===== src/rtl/dmem_pkg.sv =====
// Shared definitions for the data-memory arbiter: FSM state encoding,
// the legal data-memory word window and requester identifiers.
package dmem_pkg;

    // Legal data-memory word window (byte addresses 0x1000..0x1FFC)
    localparam int unsigned DMEM_WORD_LO = 1024;
    localparam int unsigned DMEM_WORD_HI = 2047;

    typedef enum logic [1:0] {
        ST_IDLE   = 2'd0,
        ST_ACCESS = 2'd1,
        ST_RESP   = 2'd2
    } state_t;

    localparam logic REQ_M0 = 1'b0;
    localparam logic REQ_M1 = 1'b1;

endpackage


===== src/rtl/rr_arb2.sv =====
// Combinational 2-way round-robin grant.
// Ports:
//   valid      - request valids, bit 0 = m0, bit 1 = m1
//   last_grant - id of the requester granted most recently
//   grant      - one-hot grant (all zero when nothing is valid)
module rr_arb2
    import dmem_pkg::*;
(
    input  logic [1:0] valid,
    input  logic       last_grant,
    output logic [1:0] grant
);

    // On a tie the requester that was not granted last wins
    always_comb begin
        grant = 2'b00;
        if (valid[0] && (!valid[1] || (last_grant == REQ_M1))) begin
            grant = 2'b01;
        end else if (valid[1]) begin
            grant = 2'b10;
        end
    end

endmodule


===== src/rtl/dmem_arbiter.sv =====
// Two-requester round-robin arbiter/sequencer in front of the data memory.
// One transaction every three cycles: IDLE (accept) -> ACCESS -> RESP.
// Ports:
//   clk, reset_n                  - clock, synchronous active-low reset
//   m{0,1}_req_{valid,ready,we,addr,wdata} - request handshake and payload
//   m{0,1}_rsp_{valid,rdata,err}  - one-cycle response pulse
//   mem_{wr_en,addr,din}          - memory write-enable, address, write data
//   mem_dout                      - memory read data, one cycle after address
module dmem_arbiter
    import dmem_pkg::*;
#(
    parameter int unsigned ADDR_WIDTH = 32,
    parameter int unsigned DATA_WIDTH = 32,
    parameter int unsigned WORD_LO    = DMEM_WORD_LO,
    parameter int unsigned WORD_HI    = DMEM_WORD_HI
) (
    input  logic                  clk,
    input  logic                  reset_n,

    input  logic                  m0_req_valid,
    output logic                  m0_req_ready,
    input  logic                  m0_req_we,
    input  logic [ADDR_WIDTH-1:0] m0_req_addr,
    input  logic [DATA_WIDTH-1:0] m0_req_wdata,
    output logic                  m0_rsp_valid,
    output logic [DATA_WIDTH-1:0] m0_rsp_rdata,
    output logic                  m0_rsp_err,

    input  logic                  m1_req_valid,
    output logic                  m1_req_ready,
    input  logic                  m1_req_we,
    input  logic [ADDR_WIDTH-1:0] m1_req_addr,
    input  logic [DATA_WIDTH-1:0] m1_req_wdata,
    output logic                  m1_rsp_valid,
    output logic [DATA_WIDTH-1:0] m1_rsp_rdata,
    output logic                  m1_rsp_err,

    output logic                  mem_wr_en,
    output logic [ADDR_WIDTH-1:0] mem_addr,
    output logic [DATA_WIDTH-1:0] mem_din,
    input  logic [DATA_WIDTH-1:0] mem_dout
);

    localparam int unsigned WORD_W = ADDR_WIDTH - 2;

    state_t                  state_q, state_d;
    logic                    last_grant_q;
    logic                    we_q;
    logic [ADDR_WIDTH-1:0]   addr_q;
    logic [DATA_WIDTH-1:0]   wdata_q;
    logic                    id_q;
    logic                    err_q;

    logic [1:0]              grant;
    logic                    accept;
    logic                    sel_id;
    logic                    sel_we;
    logic [ADDR_WIDTH-1:0]   sel_addr;
    logic [DATA_WIDTH-1:0]   sel_wdata;
    logic [WORD_W-1:0]       sel_word;
    logic                    sel_err;

    // Grant only in IDLE and never while reset is asserted
    rr_arb2 u_rr_arb2 (
        .valid      ({m1_req_valid, m0_req_valid} & {2{reset_n && (state_q == ST_IDLE)}}),
        .last_grant (last_grant_q),
        .grant      (grant)
    );

    assign accept    = |grant;
    assign sel_id    = grant[1] ? REQ_M1 : REQ_M0;
    assign sel_we    = grant[1] ? m1_req_we    : m0_req_we;
    assign sel_addr  = grant[1] ? m1_req_addr  : m0_req_addr;
    assign sel_wdata = grant[1] ? m1_req_wdata : m0_req_wdata;

    // Misaligned or outside the data-memory word window
    assign sel_word = sel_addr[ADDR_WIDTH-1:2];
    assign sel_err  = (sel_addr[1:0] != 2'b00)
                   || (sel_word < WORD_W'(WORD_LO))
                   || (sel_word > WORD_W'(WORD_HI));

    // State and captured-request registers
    always_ff @(posedge clk) begin
        if (!reset_n) begin
            state_q      <= ST_IDLE;
            last_grant_q <= REQ_M1;
            we_q         <= 1'b0;
            addr_q       <= '0;
            wdata_q      <= '0;
            id_q         <= REQ_M0;
            err_q        <= 1'b0;
        end else begin
            state_q <= state_d;
            if (accept) begin
                last_grant_q <= sel_id;
                we_q         <= sel_we;
                addr_q       <= sel_addr;
                wdata_q      <= sel_wdata;
                id_q         <= sel_id;
                err_q        <= sel_err;
            end
        end
    end

    // Next state and outputs
    always_comb begin
        state_d      = state_q;
        m0_req_ready = 1'b0;
        m1_req_ready = 1'b0;
        m0_rsp_valid = 1'b0;
        m0_rsp_rdata = '0;
        m0_rsp_err   = 1'b0;
        m1_rsp_valid = 1'b0;
        m1_rsp_rdata = '0;
        m1_rsp_err   = 1'b0;
        mem_wr_en    = 1'b0;
        mem_addr     = '0;
        mem_din      = '0;

        case (state_q)
            ST_IDLE: begin
                m0_req_ready = grant[0];
                m1_req_ready = grant[1];
                if (accept) state_d = ST_ACCESS;
            end
            ST_ACCESS: begin
                // reset_n gate: a reset landing here must not write
                mem_wr_en = we_q && !err_q && reset_n;
                mem_addr  = err_q ? '0 : addr_q;
                mem_din   = wdata_q;
                state_d   = ST_RESP;
            end
            ST_RESP: begin
                if (id_q == REQ_M1) begin
                    m1_rsp_valid = 1'b1;
                    m1_rsp_rdata = (!we_q && !err_q) ? mem_dout : '0;
                    m1_rsp_err   = err_q;
                end else begin
                    m0_rsp_valid = 1'b1;
                    m0_rsp_rdata = (!we_q && !err_q) ? mem_dout : '0;
                    m0_rsp_err   = err_q;
                end
                state_d = ST_IDLE;
            end
            default: state_d = ST_IDLE;
        endcase
    end

endmodule


===== config.mk =====
export PLATFORM = ihp-sg13g2
export DESIGN_NAME = dmem_arbiter
export DESIGN_NICKNAME = d
export VERILOG_FILES = /design/src/rtl/dmem_pkg.sv /design/src/rtl/rr_arb2.sv /design/src/rtl/dmem_arbiter.sv
export SDC_FILE = /design/constraint.sdc
export NUM_CORES = 1
export LEC_CHECK = 0
export ABC_AREA = 1
export BUFFER_PORTS_ARGS = -buffer_cell sg13g2_buf_2
export CORE_ASPECT_RATIO = 1.75
export CORE_MARGIN = 20
export CORE_UTILIZATION = 42
export CTS_CLUSTER_SIZE = 4
export DETAILED_ROUTE_END_ITERATION = 7
export PLACE_DENSITY = 0.75
export SLEW_MARGIN = 25
export SYNTH_ARGS = -nofsm -noshare
export SYNTH_HDL_FRONTEND = slang
export SYNTH_SLANG_ARGS = --single-unit

===== constraint.sdc =====
create_clock -name clk -period 1.2 [get_ports clk]
set_input_delay 0.24 -clock clk [delete_from_list [all_inputs] [get_ports clk]]
set_output_delay 0.24 -clock clk [all_outputs]
set_load 0.005 [all_outputs]

==> flow_results.xml, run 1 <==
<?xml version="1.0" encoding="UTF-8"?>
<metrics>
  <group name="critical_path">
    <metric name="crit_type" unit="">flip-flop to primary output</metric>
    <metric name="worstSetupStartpointType" unit="">flip-flop</metric>
    <metric name="timing.critical_path.required" unit="ns">0.96</metric>
    <metric name="flop_to_flop_setup_slack" unit="ns">-0.24</metric>
    <metric name="cp-end-kind" unit="">primary output</metric>
    <metric name="rr_endpoint" unit="">err_q</metric>
    <metric name="count_of_cells_along_the_worst_register_to_register_path" unit="">13</metric>
    <metric name="crit_path_max_fanout" unit="">6</metric>
    <metric name="cp.arrival" unit="ns">1.24</metric>
    <metric name="reg2reg_from" unit="">state_q[0]</metric>
  </group>
  <group name="cells_and_area">
    <metric name="nFillCells" unit="">687</metric>
    <metric name="layout_commonest_cell" unit="">buf_2</metric>
    <metric name="stdcell_area" unit="um^2">16500</metric>
    <metric name="seqCellArea" unit="um^2">3440</metric>
    <metric name="areaGrowthSynthToFinish" unit="%">94.5</metric>
    <metric name="finish.net_count" unit="">1324</metric>
    <metric name="antenna_cells" unit="">0</metric>
    <metric name="multi_input_gate_area" unit="um^2">4830</metric>
    <metric name="final_layout_size_suffix_gt1_share" unit="%">53.3</metric>
    <metric name="post-route-util" unit="%">83.4</metric>
    <metric name="final_cell_mix" unit="">buf_2, o21ai_1, tiehi, dfrbpq_1, buf_1</metric>
  </group>
  <group name="grt">
    <metric name="grt_first_pass_wirelength" unit="mm">43.2</metric>
    <metric name="pin_count_of_the_biggest_net_entering_global_routing" unit="">17</metric>
    <metric name="antenna_violations_before_repair" unit="">0</metric>
    <metric name="overflow" unit="">0</metric>
    <metric name="vias_in_the_first_global_route" unit="">5882</metric>
    <metric name="grt_usage" unit="%">11.8</metric>
  </group>
  <group name="placed_design">
    <metric name="port_buffers" unit="">300</metric>
    <metric name="place_area" unit="um^2">12500</metric>
    <metric name="finalWeightedCongestion" unit="">0.693</metric>
    <metric name="preCtsSetupSlack" unit="ns">-0.129</metric>
    <metric name="hpwl_after_dpl" unit="mm">23.2</metric>
  </group>
  <group name="flow_run">
    <metric name="drv.max_cap_violation_count" unit="">0</metric>
  </group>
  <group name="clocking">
    <metric name="cts_root_buf" unit="">buf_8</metric>
    <metric name="numCtsBuffers" unit="">17</metric>
    <metric name="clock_transition_at_the_registers_of_the_reported_paths" unit="ns">0.03</metric>
    <metric name="htree_num_levels" unit="">4</metric>
    <metric name="cts_max_path_buffers" unit="">2</metric>
    <metric name="cts_num_sinks" unit="">70</metric>
    <metric name="tritoncts" unit="">done</metric>
    <metric name="cts-hold-fix-buffers" unit="">0</metric>
    <metric name="worst_skew_pair.late_latency" unit="ns">0.29</metric>
  </group>
  <group name="timing">
    <metric name="fmaxAchievable" unit="MHz">676</metric>
    <metric name="rsz0062_at_grt" unit="">true</metric>
    <metric name="final.min_clock_period" unit="ns">1.48</metric>
    <metric name="worst_slack" unit="ns">-0.280</metric>
    <metric name="drv_fanout" unit="">1</metric>
    <metric name="final_max_slew_viol_count" unit="">0</metric>
    <metric name="finalHoldViolCount" unit="">0</metric>
    <metric name="transition_at_the_pin_with_the_smallest_max_transition_slack" unit="ns">0.197</metric>
    <metric name="setup_viol" unit="">190</metric>
    <metric name="fin_skew" unit="ns">0.00555</metric>
    <metric name="layout_worst_path_cycle_share" unit="%">123</metric>
    <metric name="final.hold.worst_slack" unit="ns">0.174</metric>
    <metric name="slew_headroom" unit="%">92.1</metric>
  </group>
  <group name="synth">
    <metric name="postSynthRegisterBits" unit="">70</metric>
    <metric name="synth.distinct_cells" unit="">22</metric>
    <metric name="syn_area_per_cell" unit="um^2">13.2</metric>
    <metric name="synth_area_leaders" unit="">dfrbpq_1, o21ai_1, nor2b_1</metric>
    <metric name="synth.cell_area" unit="um^2">8500</metric>
    <metric name="post-synth-top-area-fraction" unit="%">40.3</metric>
    <metric name="synthesis.instances" unit="">644</metric>
    <metric name="ys_seq_area_share" unit="%">40.3</metric>
    <metric name="synth_top_cell_by_area" unit="">dfrbpq_1</metric>
    <metric name="ys.warnings.count" unit="">1</metric>
  </group>
  <group name="floorplanning">
    <metric name="core-area" unit="um^2">19800</metric>
    <metric name="fp.dieH" unit="um">228</metric>
    <metric name="io_pins" unit="">301</metric>
    <metric name="fp.dieArea" unit="um^2">33700</metric>
    <metric name="num_rows" unit="">49</metric>
    <metric name="start_util" unit="%">42.9</metric>
    <metric name="well_tap_count" unit="">0</metric>
    <metric name="fp.dieW" unit="um">148</metric>
  </group>
  <group name="route">
    <metric name="drtPass1Iterations" unit="">5</metric>
    <metric name="drt-initial-drc-count" unit="">549</metric>
    <metric name="drt.antenna.violating_nets" unit="">0</metric>
    <metric name="routedWlPerCell" unit="um">30.2</metric>
    <metric name="drc" unit="">0</metric>
    <metric name="avgViaCountPerCell" unit="">5.66</metric>
    <metric name="routed-via-count" unit="">6601</metric>
    <metric name="routed_wirelength" unit="mm">35.2</metric>
  </group>
  <group name="pwr">
    <metric name="vdd.ir_drop.worst" unit="V">0.0116</metric>
    <metric name="p_leak" unit="nW">416</metric>
    <metric name="pwr_density_cell" unit="nW/um^2">542</metric>
    <metric name="power" unit="mW">8.96</metric>
  </group>
  <group name="run_status">
    <metric name="violations" unit="">fanout limit, setup timing</metric>
    <metric name="run_status" unit="">complete, but fails checks</metric>
  </group>
  <group name="worst_hold_path">
    <metric name="timing.hold.worst_endpoint" unit="">wdata_q[7]</metric>
    <metric name="min-delay-start" unit="">m0_req_wdata[7]</metric>
    <metric name="hold_depth" unit="">3</metric>
    <metric name="hp-class" unit="">input port to flip-flop</metric>
  </group>
</metrics>
==> state kept, by name (all words and copies together), names as in the netlist <==
name and count:
we_q 1, addr_q 32, wdata_q 32, id_q 1, err_q 1, last_grant_q 1, state_q 2
==> worst max path at each step <==
stage                     slack [ns]  cells after the start         start          endpoint
after floorplan              0.00004                     13       reset_n             err_q
after global routing           -0.33                     13    state_q[0]             err_q
final                          -0.28                      7    state_q[1]  m0_rsp_rdata[20]
after detailed placement       -0.13                     11  m1_req_valid             err_q
after global placement         -0.12                     11  m1_req_valid             err_q
after CTS                      -0.17                      7    state_q[1]  m1_rsp_rdata[10]
==> repair_timing <==
item | CTS | global route
pin swaps | 15 | 60
resized for setup | 167 | 214
setup buffers | 21 | 28
endpoints found under the setup margin | 163 | 201
==> per-layer routing <==
layer	wire length [um]	part of all wire, %	GRT usage (%)
Metal5	7	0.020	0
Metal4	2950	8.4	0.731
Metal3	13500	38	16.7
Metal2	18700	53	31.5
==> power breakdown <==
group          internal [mW]  switching, mW
clock                   2.02          0.840
sequential              3.51          0.103
combinational           1.48           1.01
total                   7.00           1.96
==> critical path: stages, from the launching register on <==
cell,delay (ns)
dfrbpq_2,0.20
buf_8,0.08
inv_4,0.03
nor3_2,0.16
inv_4,0.10
buf_4,0.12
nor3_1,0.13
buf_2,0.14
==> kinds of logic after synthesis <==
group                  Yosys count  share of synthesized area [%]
AOI/OAI and AO/OA              178                           19.2
other                            1                         0.0853
buffers and inverters          122                           11.7
DFF                             70                           40.3
and+or+nand+nor                273                           28.7
==> through the flow <==
step | std cells | TNS [ns]
2_1_floorplan | 713 | 0
3_3_place_gp | 1097 | -3.15
3_5_place_dp | 1097 | -3.26
4_1_cts | 1144 | -16.86
5_1_grt | 1166 | -42.75
6_report | 1166 | -28.58
==> synthesized netlist by cell type, drive strengths merged <==
cell type	number
nand2	23
buf	58
nand3	1
nor2	32
nor3	81
a221oi	1
dfrbpq	70
nand2b	50
o21ai	111
tiehi	1
nor2b	86
a21oi	66
inv	64
==> area by class of cell <==
| class | instances | area share [%] |
|---|---|---|
| clock buffer | 17 | 4.53 |
| clock inverter | 10 | 0.329 |
| inverter | 64 | 2.35 |
| multi-input combinational | 451 | 29.2 |
| sequential | 70 | 20.8 |
| tie | 70 | 3.07 |
| timing repair buffer | 484 | 39.7 |
No activity file was read; power rests on OpenSTA's default activity.
==> inputs of run 2 (changes only) <==
--- a/config.mk
+++ b/config.mk
@@ -9,10 +9,10 @@
 export BUFFER_PORTS_ARGS = -buffer_cell sg13g2_buf_2
 export CORE_ASPECT_RATIO = 1.75
 export CORE_MARGIN = 20
-export CORE_UTILIZATION = 42
+export CORE_UTILIZATION = 45
 export CTS_CLUSTER_SIZE = 4
 export DETAILED_ROUTE_END_ITERATION = 7
-export PLACE_DENSITY = 0.75
+export PLACE_DENSITY = 0.77
 export SLEW_MARGIN = 25
 export SYNTH_ARGS = -nofsm -noshare
 export SYNTH_HDL_FRONTEND = slang
==> constraint.sdc (replaced) <==
create_clock -name clk -period 1.45 [get_ports clk]
set_input_delay 0.29 -clock clk [delete_from_list [all_inputs] [get_ports clk]]
set_output_delay 0.29 -clock clk [all_outputs]
set_load 0.005 [all_outputs]
==> flow_results.xml, run 2 (same netlist as run 1, synthesis figures left out) <==
<?xml version="1.0" encoding="UTF-8"?>
<metrics>
  <group name="grt">
    <metric name="pin_count_of_the_biggest_net_entering_global_routing" unit="">17</metric>
    <metric name="overflow" unit="">0</metric>
    <metric name="antenna_violations_before_repair" unit="">0</metric>
    <metric name="vias_in_the_first_global_route" unit="">5485</metric>
    <metric name="grt_usage" unit="%">11.4</metric>
    <metric name="grt_first_pass_wirelength" unit="mm">39.1</metric>
  </group>
  <group name="worst_hold_path">
    <metric name="hp-class" unit="">input port to flip-flop</metric>
  </group>
  <group name="pwr">
    <metric name="sw_frac_of_total" unit="%">20.9</metric>
    <metric name="clkPwrFrac" unit="%">36.1</metric>
    <metric name="combPwrFrac" unit="%">18.3</metric>
    <metric name="vdd.ir_drop.worst" unit="V">0.0141</metric>
    <metric name="pwr_density_cell" unit="nW/um^2">490</metric>
    <metric name="power" unit="mW">6.54</metric>
    <metric name="power.switching" unit="mW">1.37</metric>
    <metric name="p_leak" unit="nW">412</metric>
    <metric name="seq_power_share" unit="%">45.6</metric>
    <metric name="intPower" unit="mW">5.17</metric>
  </group>
  <group name="timing">
    <metric name="rsz0062_at_grt" unit="">true</metric>
    <metric name="fmaxAchievable" unit="MHz">707</metric>
    <metric name="layout_worst_path_cycle_share" unit="%">97.6</metric>
    <metric name="final.min_clock_period" unit="ns">1.42</metric>
    <metric name="slew_headroom" unit="%">92.4</metric>
    <metric name="setup_viol" unit="">0</metric>
    <metric name="transition_at_the_pin_with_the_smallest_max_transition_slack" unit="ns">0.190</metric>
    <metric name="final.hold.worst_slack" unit="ns">0.226</metric>
    <metric name="final_max_slew_viol_count" unit="">0</metric>
    <metric name="finalHoldViolCount" unit="">0</metric>
    <metric name="fin_skew" unit="ns">0.00502</metric>
    <metric name="drv_fanout" unit="">1</metric>
  </group>
  <group name="cells_and_area">
    <metric name="nFillCells" unit="">934</metric>
    <metric name="antenna_cells" unit="">0</metric>
    <metric name="final_cell_mix" unit="">buf_2, o21ai_1, nor2b_1, tiehi, dfrbpq_1</metric>
    <metric name="finish.net_count" unit="">1249</metric>
    <metric name="seqCellArea" unit="um^2">3430</metric>
    <metric name="multi_input_gate_area" unit="um^2">4320</metric>
    <metric name="final_layout_size_suffix_gt1_share" unit="%">40.3</metric>
    <metric name="post-route-util" unit="%">72.5</metric>
    <metric name="layout_commonest_cell" unit="">buf_2</metric>
    <metric name="areaGrowthSynthToFinish" unit="%">57.1</metric>
    <metric name="largest_registers" unit="">addr_q: 32 flops, wdata_q: 32 flops, state_q: 2 flops</metric>
  </group>
  <group name="run_status">
    <metric name="run_status" unit="">complete, but fails checks</metric>
    <metric name="violations" unit="">fanout limit</metric>
  </group>
  <group name="clocking">
    <metric name="clock_transition_at_the_registers_of_the_reported_paths" unit="ns">0.03</metric>
    <metric name="cts_max_path_buffers" unit="">2</metric>
    <metric name="tritoncts" unit="">done</metric>
    <metric name="cts_root_buf" unit="">buf_8</metric>
    <metric name="cts_num_sinks" unit="">70</metric>
    <metric name="numCtsBuffers" unit="">17</metric>
    <metric name="cts-hold-fix-buffers" unit="">0</metric>
    <metric name="worst_skew_pair.late_latency" unit="ns">0.29</metric>
    <metric name="htree_num_levels" unit="">4</metric>
  </group>
  <group name="floorplanning">
    <metric name="fp.dieH" unit="um">222</metric>
    <metric name="core-area" unit="um^2">18400</metric>
    <metric name="fp.dieArea" unit="um^2">31900</metric>
    <metric name="start_util" unit="%">46.2</metric>
    <metric name="well_tap_count" unit="">0</metric>
    <metric name="num_rows" unit="">47</metric>
    <metric name="io_pins" unit="">301</metric>
    <metric name="fp.dieW" unit="um">144</metric>
  </group>
  <group name="critical_path">
    <metric name="crit_path_top_delay_cell" unit="">dfrbpq_2</metric>
    <metric name="worstPathBufferInverterCount" unit="">4</metric>
    <metric name="crit_type" unit="">flip-flop to primary output</metric>
    <metric name="timing.critical_path.required" unit="ns">1.16</metric>
    <metric name="crit_path_max_fanout" unit="">7</metric>
    <metric name="cp.arrival" unit="ns">1.13</metric>
    <metric name="worstSetupStartpointType" unit="">flip-flop</metric>
    <metric name="critical_path.max_stage_delay" unit="ns">0.20</metric>
    <metric name="cp-end-kind" unit="">primary output</metric>
    <metric name="crit_chain" unit="">inv_2 -&gt; nor3_2 -&gt; inv_2 -&gt; buf_2 -&gt; nor3_1 -&gt; buf_2</metric>
    <metric name="critical-path-top-delay-family" unit="">buffers and inverters</metric>
  </group>
  <group name="placed_design">
    <metric name="finalWeightedCongestion" unit="">0.602</metric>
    <metric name="hpwl_after_dpl" unit="mm">23.4</metric>
    <metric name="port_buffers" unit="">300</metric>
  </group>
  <group name="route">
    <metric name="avgViaCountPerCell" unit="">5.28</metric>
    <metric name="drt.antenna.violating_nets" unit="">0</metric>
    <metric name="routed_wirelength" unit="mm">28.5</metric>
    <metric name="routed-via-count" unit="">5763</metric>
    <metric name="drt-initial-drc-count" unit="">338</metric>
    <metric name="drtPass1Iterations" unit="">5</metric>
    <metric name="drc" unit="">0</metric>
    <metric name="routedWlPerCell" unit="um">26.2</metric>
  </group>
  <group name="flow_run">
    <metric name="drv.max_cap_violation_count" unit="">0</metric>
  </group>
</metrics>
==> run 2: final cells by class <==
class | instances | area share (%)
clock buffers | 17 | 5.61
repair buffers | 409 | 29.4
multi-input cells | 451 | 32.3
clock inverters | 10 | 0.408
tie cells | 70 | 3.80
flip-flops and latches | 70 | 25.7
inverters | 64 | 2.77
==> run 2: path summary, 6_finish.rpt <==
path | from | end | cells past startpoint | slack [ns]
worst min-delay path | m0_req_wdata[24] | wdata_q[24] | 3 | 0.23
worst max-delay path | state_q[1] | m1_rsp_rdata[20] | 6 | 0.03
worst max register to register | state_q[1] | err_q | 12 | 0.11
worst min register to register | last_grant_q | last_grant_q | 2 | 0.31
==> run 2: stage by stage <==
| step | instance area (um^2) | cells | setup slack [ns] | setup TNS [ns] |
|---|---|---|---|---|
| after floorplan | 9000 | 713 | 0.198 | 0 |
| final | 13400 | 1091 | 0.0347 | 0 |
| after detailed placement | 12000 | 1053 | -0.0287 | -0.0601 |
| after global routing | 13400 | 1091 | -0.0672 | -0.440 |
| after CTS | 12900 | 1081 | -0.0396 | -0.744 |
| after global placement | 12000 | 1052 | 0.0462 | 0 |
==> run 2: timing repair <==
| item | in CTS | in global routing |
|---|---|---|
| setup endpoints to repair | 96 | 133 |
| setup buffers | 1 | 12 |
| pin swaps | 0 | 7 |
| resized for setup | 15 | 77 |
==> run 2: worst min-delay path: cells and delay by family <==
family | cells | cell delay (ns)
AO/OA/AOI/OAI | 2 | 0.14
buffers and inverters | 1 | 0.06
==> run 2: power groups by stage <==
| stage | logic, mW | clock network (mW) | registers (mW) |
|---|---|---|---|
| finish | 1.20 | 2.36 | 2.98 |
| global route | 1.31 | 2.48 | 3.00 |
| CTS | 1.10 | 2.40 | 2.98 |
| detailed placement | 1.08 | 0 | 3.00 |
| global placement | 1.07 | 0 | 2.99 |
| floorplan | 0.645 | 0 | 2.97 |
==> run 2: metal layers <==
metal / up-vias / GRT usage, % / wire [um]
Metal3: 220 / 16.4 / 11500
Metal5: - / 0 / 5
Metal4: 4 / 0.632 / 1770
Metal1: 2978 / - / -
Metal2: 2561 / 29.9 / 15200
==> inputs of run 3 (changes only) <==
--- a/config.mk
+++ b/config.mk
@@ -5,14 +5,13 @@
 export SDC_FILE = /design/constraint.sdc
 export NUM_CORES = 1
 export LEC_CHECK = 0
-export ABC_AREA = 1
 export BUFFER_PORTS_ARGS = -buffer_cell sg13g2_buf_2
 export CORE_ASPECT_RATIO = 1.75
 export CORE_MARGIN = 20
 export CORE_UTILIZATION = 45
 export CTS_CLUSTER_SIZE = 4
 export DETAILED_ROUTE_END_ITERATION = 7
-export PLACE_DENSITY = 0.77
+export PLACE_DENSITY = 0.76
 export SLEW_MARGIN = 25
 export SYNTH_ARGS = -nofsm -noshare
 export SYNTH_HDL_FRONTEND = slang
==> flow_results.xml, run 3 <==
<?xml version="1.0" encoding="UTF-8"?>
<metrics>
  <group name="critical_path">
    <metric name="crit_type" unit="">flip-flop to primary output</metric>
    <metric name="timing.critical_path.required" unit="ns">1.16</metric>
    <metric name="cp-end-kind" unit="">primary output</metric>
    <metric name="cp.arrival" unit="ns">1.11</metric>
    <metric name="worstSetupStartpointType" unit="">flip-flop</metric>
    <metric name="crit_path_max_fanout" unit="">8</metric>
  </group>
  <group name="route">
    <metric name="drt-initial-drc-count" unit="">280</metric>
    <metric name="wl_metal2" unit="mm">13.9</metric>
    <metric name="routed-via-count" unit="">4856</metric>
    <metric name="drc" unit="">0</metric>
    <metric name="detailroute.wirelength.metal3" unit="mm">11.4</metric>
    <metric name="metal4_wirelength" unit="mm">1.12</metric>
    <metric name="drt.antenna.violating_nets" unit="">0</metric>
    <metric name="routed_wirelength" unit="mm">26.4</metric>
    <metric name="drtPass1Iterations" unit="">4</metric>
    <metric name="avgViaCountPerCell" unit="">5.08</metric>
    <metric name="routedWlPerCell" unit="um">27.6</metric>
  </group>
  <group name="synth">
    <metric name="synth-compound-area-share" unit="%">0.732</metric>
    <metric name="synthMuxAreaShare" unit="%">26.9</metric>
    <metric name="synthesis.instances" unit="">518</metric>
    <metric name="ys_seq_area_share" unit="%">39.5</metric>
    <metric name="ys.warnings.count" unit="">1</metric>
    <metric name="ys.flop_type" unit="">dfrbpq_1</metric>
    <metric name="synth_most_common_cell" unit="">and2_1</metric>
    <metric name="post-synth-top-area-fraction" unit="%">39.5</metric>
    <metric name="synth_top_cell_by_area" unit="">dfrbpq_1</metric>
    <metric name="syn_area_per_cell" unit="um^2">16.7</metric>
    <metric name="synth.cell_area" unit="um^2">8680</metric>
    <metric name="postSynthRegisterBits" unit="">70</metric>
    <metric name="synth.distinct_cells" unit="">28</metric>
    <metric name="synth_area_leaders" unit="">dfrbpq_1, mux2_1, and2_1</metric>
    <metric name="synthXorXnorAreaFrac" unit="%">0</metric>
    <metric name="synth-simple-area-share" unit="%">26.0</metric>
    <metric name="netlist_top_cells_count" unit="">and2_1, mux2_1, nor2_1</metric>
    <metric name="main_combinational_cell_family_by_area_after_synthesis" unit="">multiplexers</metric>
  </group>
  <group name="clocking">
    <metric name="numCtsBuffers" unit="">17</metric>
    <metric name="clock_transition_at_the_registers_of_the_reported_paths" unit="ns">0.03</metric>
    <metric name="worst_skew_pair.late_latency" unit="ns">0.30</metric>
    <metric name="cts_max_path_buffers" unit="">2</metric>
    <metric name="tritoncts" unit="">done</metric>
    <metric name="cts_root_buf" unit="">buf_8</metric>
    <metric name="cts_num_sinks" unit="">70</metric>
    <metric name="htree_num_levels" unit="">4</metric>
    <metric name="cts-hold-fix-buffers" unit="">0</metric>
  </group>
  <group name="grt">
    <metric name="overflow" unit="">0</metric>
    <metric name="vias_in_the_first_global_route" unit="">4860</metric>
    <metric name="global_route.peak_usage_layer" unit="">Metal2</metric>
    <metric name="antenna_violations_before_repair" unit="">0</metric>
    <metric name="pin_count_of_the_biggest_net_entering_global_routing" unit="">17</metric>
    <metric name="metal3_usage" unit="%">16.3</metric>
    <metric name="metal2_demand_to_capacity_share_in_global_routing" unit="%">27.9</metric>
    <metric name="grt_first_pass_wirelength" unit="mm">37.8</metric>
    <metric name="grtUsagemetal4" unit="%">0.113</metric>
    <metric name="grt_usage" unit="%">10.7</metric>
  </group>
  <group name="floorplanning">
    <metric name="num_rows" unit="">47</metric>
    <metric name="fp.dieArea" unit="um^2">32400</metric>
    <metric name="io_pins" unit="">301</metric>
    <metric name="fp.dieH" unit="um">224</metric>
    <metric name="well_tap_count" unit="">0</metric>
    <metric name="fp.dieW" unit="um">145</metric>
    <metric name="core-area" unit="um^2">18600</metric>
    <metric name="start_util" unit="%">46.7</metric>
  </group>
  <group name="cells_and_area">
    <metric name="final_cell_mix" unit="">buf_2, and2_1, mux2_1, tiehi</metric>
    <metric name="post-route-util" unit="%">70.9</metric>
    <metric name="antenna_cells" unit="">0</metric>
    <metric name="final-instance-count-excl-fill" unit="">955</metric>
    <metric name="largest_registers" unit="">addr_q: 32 flops, wdata_q: 32 flops, state_q: 2 flops</metric>
    <metric name="stdcell_area" unit="um^2">13200</metric>
    <metric name="layout_commonest_cell" unit="">buf_2</metric>
    <metric name="areaGrowthSynthToFinish" unit="%">51.8</metric>
    <metric name="finish.net_count" unit="">1113</metric>
    <metric name="final_layout_size_suffix_gt1_share" unit="%">39.7</metric>
  </group>
  <group name="placed_design">
    <metric name="place_area" unit="um^2">12000</metric>
    <metric name="port_buffers" unit="">300</metric>
    <metric name="finalWeightedCongestion" unit="">0.682</metric>
    <metric name="hpwl_after_dpl" unit="mm">22.2</metric>
    <metric name="cells_after_dpl" unit="">908</metric>
  </group>
  <group name="pwr">
    <metric name="power" unit="mW">6.13</metric>
    <metric name="pwr_density_cell" unit="nW/um^2">465</metric>
    <metric name="p_leak" unit="nW">450</metric>
    <metric name="vdd.ir_drop.worst" unit="V">0.00804</metric>
  </group>
  <group name="worst_hold_path">
    <metric name="hp-class" unit="">input port to flip-flop</metric>
  </group>
  <group name="timing">
    <metric name="tns" unit="ns">0</metric>
    <metric name="finalHoldViolCount" unit="">0</metric>
    <metric name="layout_worst_path_cycle_share" unit="%">96.8</metric>
    <metric name="fmaxAchievable" unit="MHz">712</metric>
    <metric name="rsz0062_at_grt" unit="">true</metric>
    <metric name="slew_headroom" unit="%">89.9</metric>
    <metric name="transition_at_the_pin_with_the_smallest_max_transition_slack" unit="ns">0.254</metric>
    <metric name="drv_fanout" unit="">1</metric>
    <metric name="setup_viol" unit="">0</metric>
    <metric name="final_max_slew_viol_count" unit="">0</metric>
    <metric name="final.min_clock_period" unit="ns">1.40</metric>
    <metric name="fin_skew" unit="ns">0.00686</metric>
  </group>
  <group name="flow_run">
    <metric name="drv.max_cap_violation_count" unit="">0</metric>
  </group>
  <group name="run_status">
    <metric name="run_status" unit="">complete, but fails checks</metric>
    <metric name="violations" unit="">fanout limit</metric>
  </group>
</metrics>
==> run 3: final cells by class <==
class / instances / area [um^2]
Tie cell: 70 / 508
Clock buffer: 17 / 749
Fill cell: 887 / 5420
Inverter: 6 / 49.0
Timing Repair Buffer: 382 / 3700
Clock inverter: 10 / 54.4
Sequential cell: 70 / 3430
Multi-Input combinational cell: 400 / 4680
==> run 3: path summary, 6_finish.rpt <==
kind	startpoint	cells after the start	end	slack [ns]
hold / removal	reset_n	2	state_q[1]	0.20
hold reg to reg	addr_q[23]	2	addr_q[23]	0.33
setup / recovery	err_q	6	m1_rsp_rdata[29]	0.05
setup reg to reg	state_q[1]	10	addr_q[13]	0.08
==> run 3: per-stage QoR <==
| step | setup WS, ns | hold WS, ns |
|---|---|---|
| 6_report | 0.0463 | 0.202 |
| 5_1_grt | -0.0263 | 0.195 |
| 4_1_cts | -0.00289 | 0.190 |
| 3_5_place_dp | -0.0145 | 0.324 |
| 3_3_place_gp | 0.0223 | 0.323 |
| 2_1_floorplan | 0.133 | 0.302 |
==> run 3: routing by layer <==
layer	share of wire, %	vias up
Metal2	53	2133
Metal5	0	-
Metal1	-	2555
Metal3	43	168
Metal4	4.2	0
==> run 3: kinds of logic after synthesis <==
kind of cell,count (synthesis)
other,1
buffers and inverters,47
muxes,128
DFF,70
AOI/OAI and AO/OA,6
and+or+nand+nor,266
==> run 3: power by group <==
part           switching, mW  internal [mW]  total [mW]
clock network          0.678           1.67        2.35
registers             0.0449           2.78        2.82
logic                  0.392          0.564       0.956
total                   1.11           5.01        6.13
==> run 3: what timing repair did <==
item / CTS / global route
gates resized for setup: 15 / 22
pin swaps: 2 / 4
setup buffers: 5 / 15
endpoints found under the hold margin: 0 / 0
setup endpoints to repair: 111 / 79
==> run 3: worst max-delay path: stages (launching register included) <==
cell	delay, ns
dfrbpq_1	0.22
nor2_2	0.08
buf_2	0.12
buf_4	0.12
nand2_1	0.11
nor2_2	0.09
buf_2	0.09
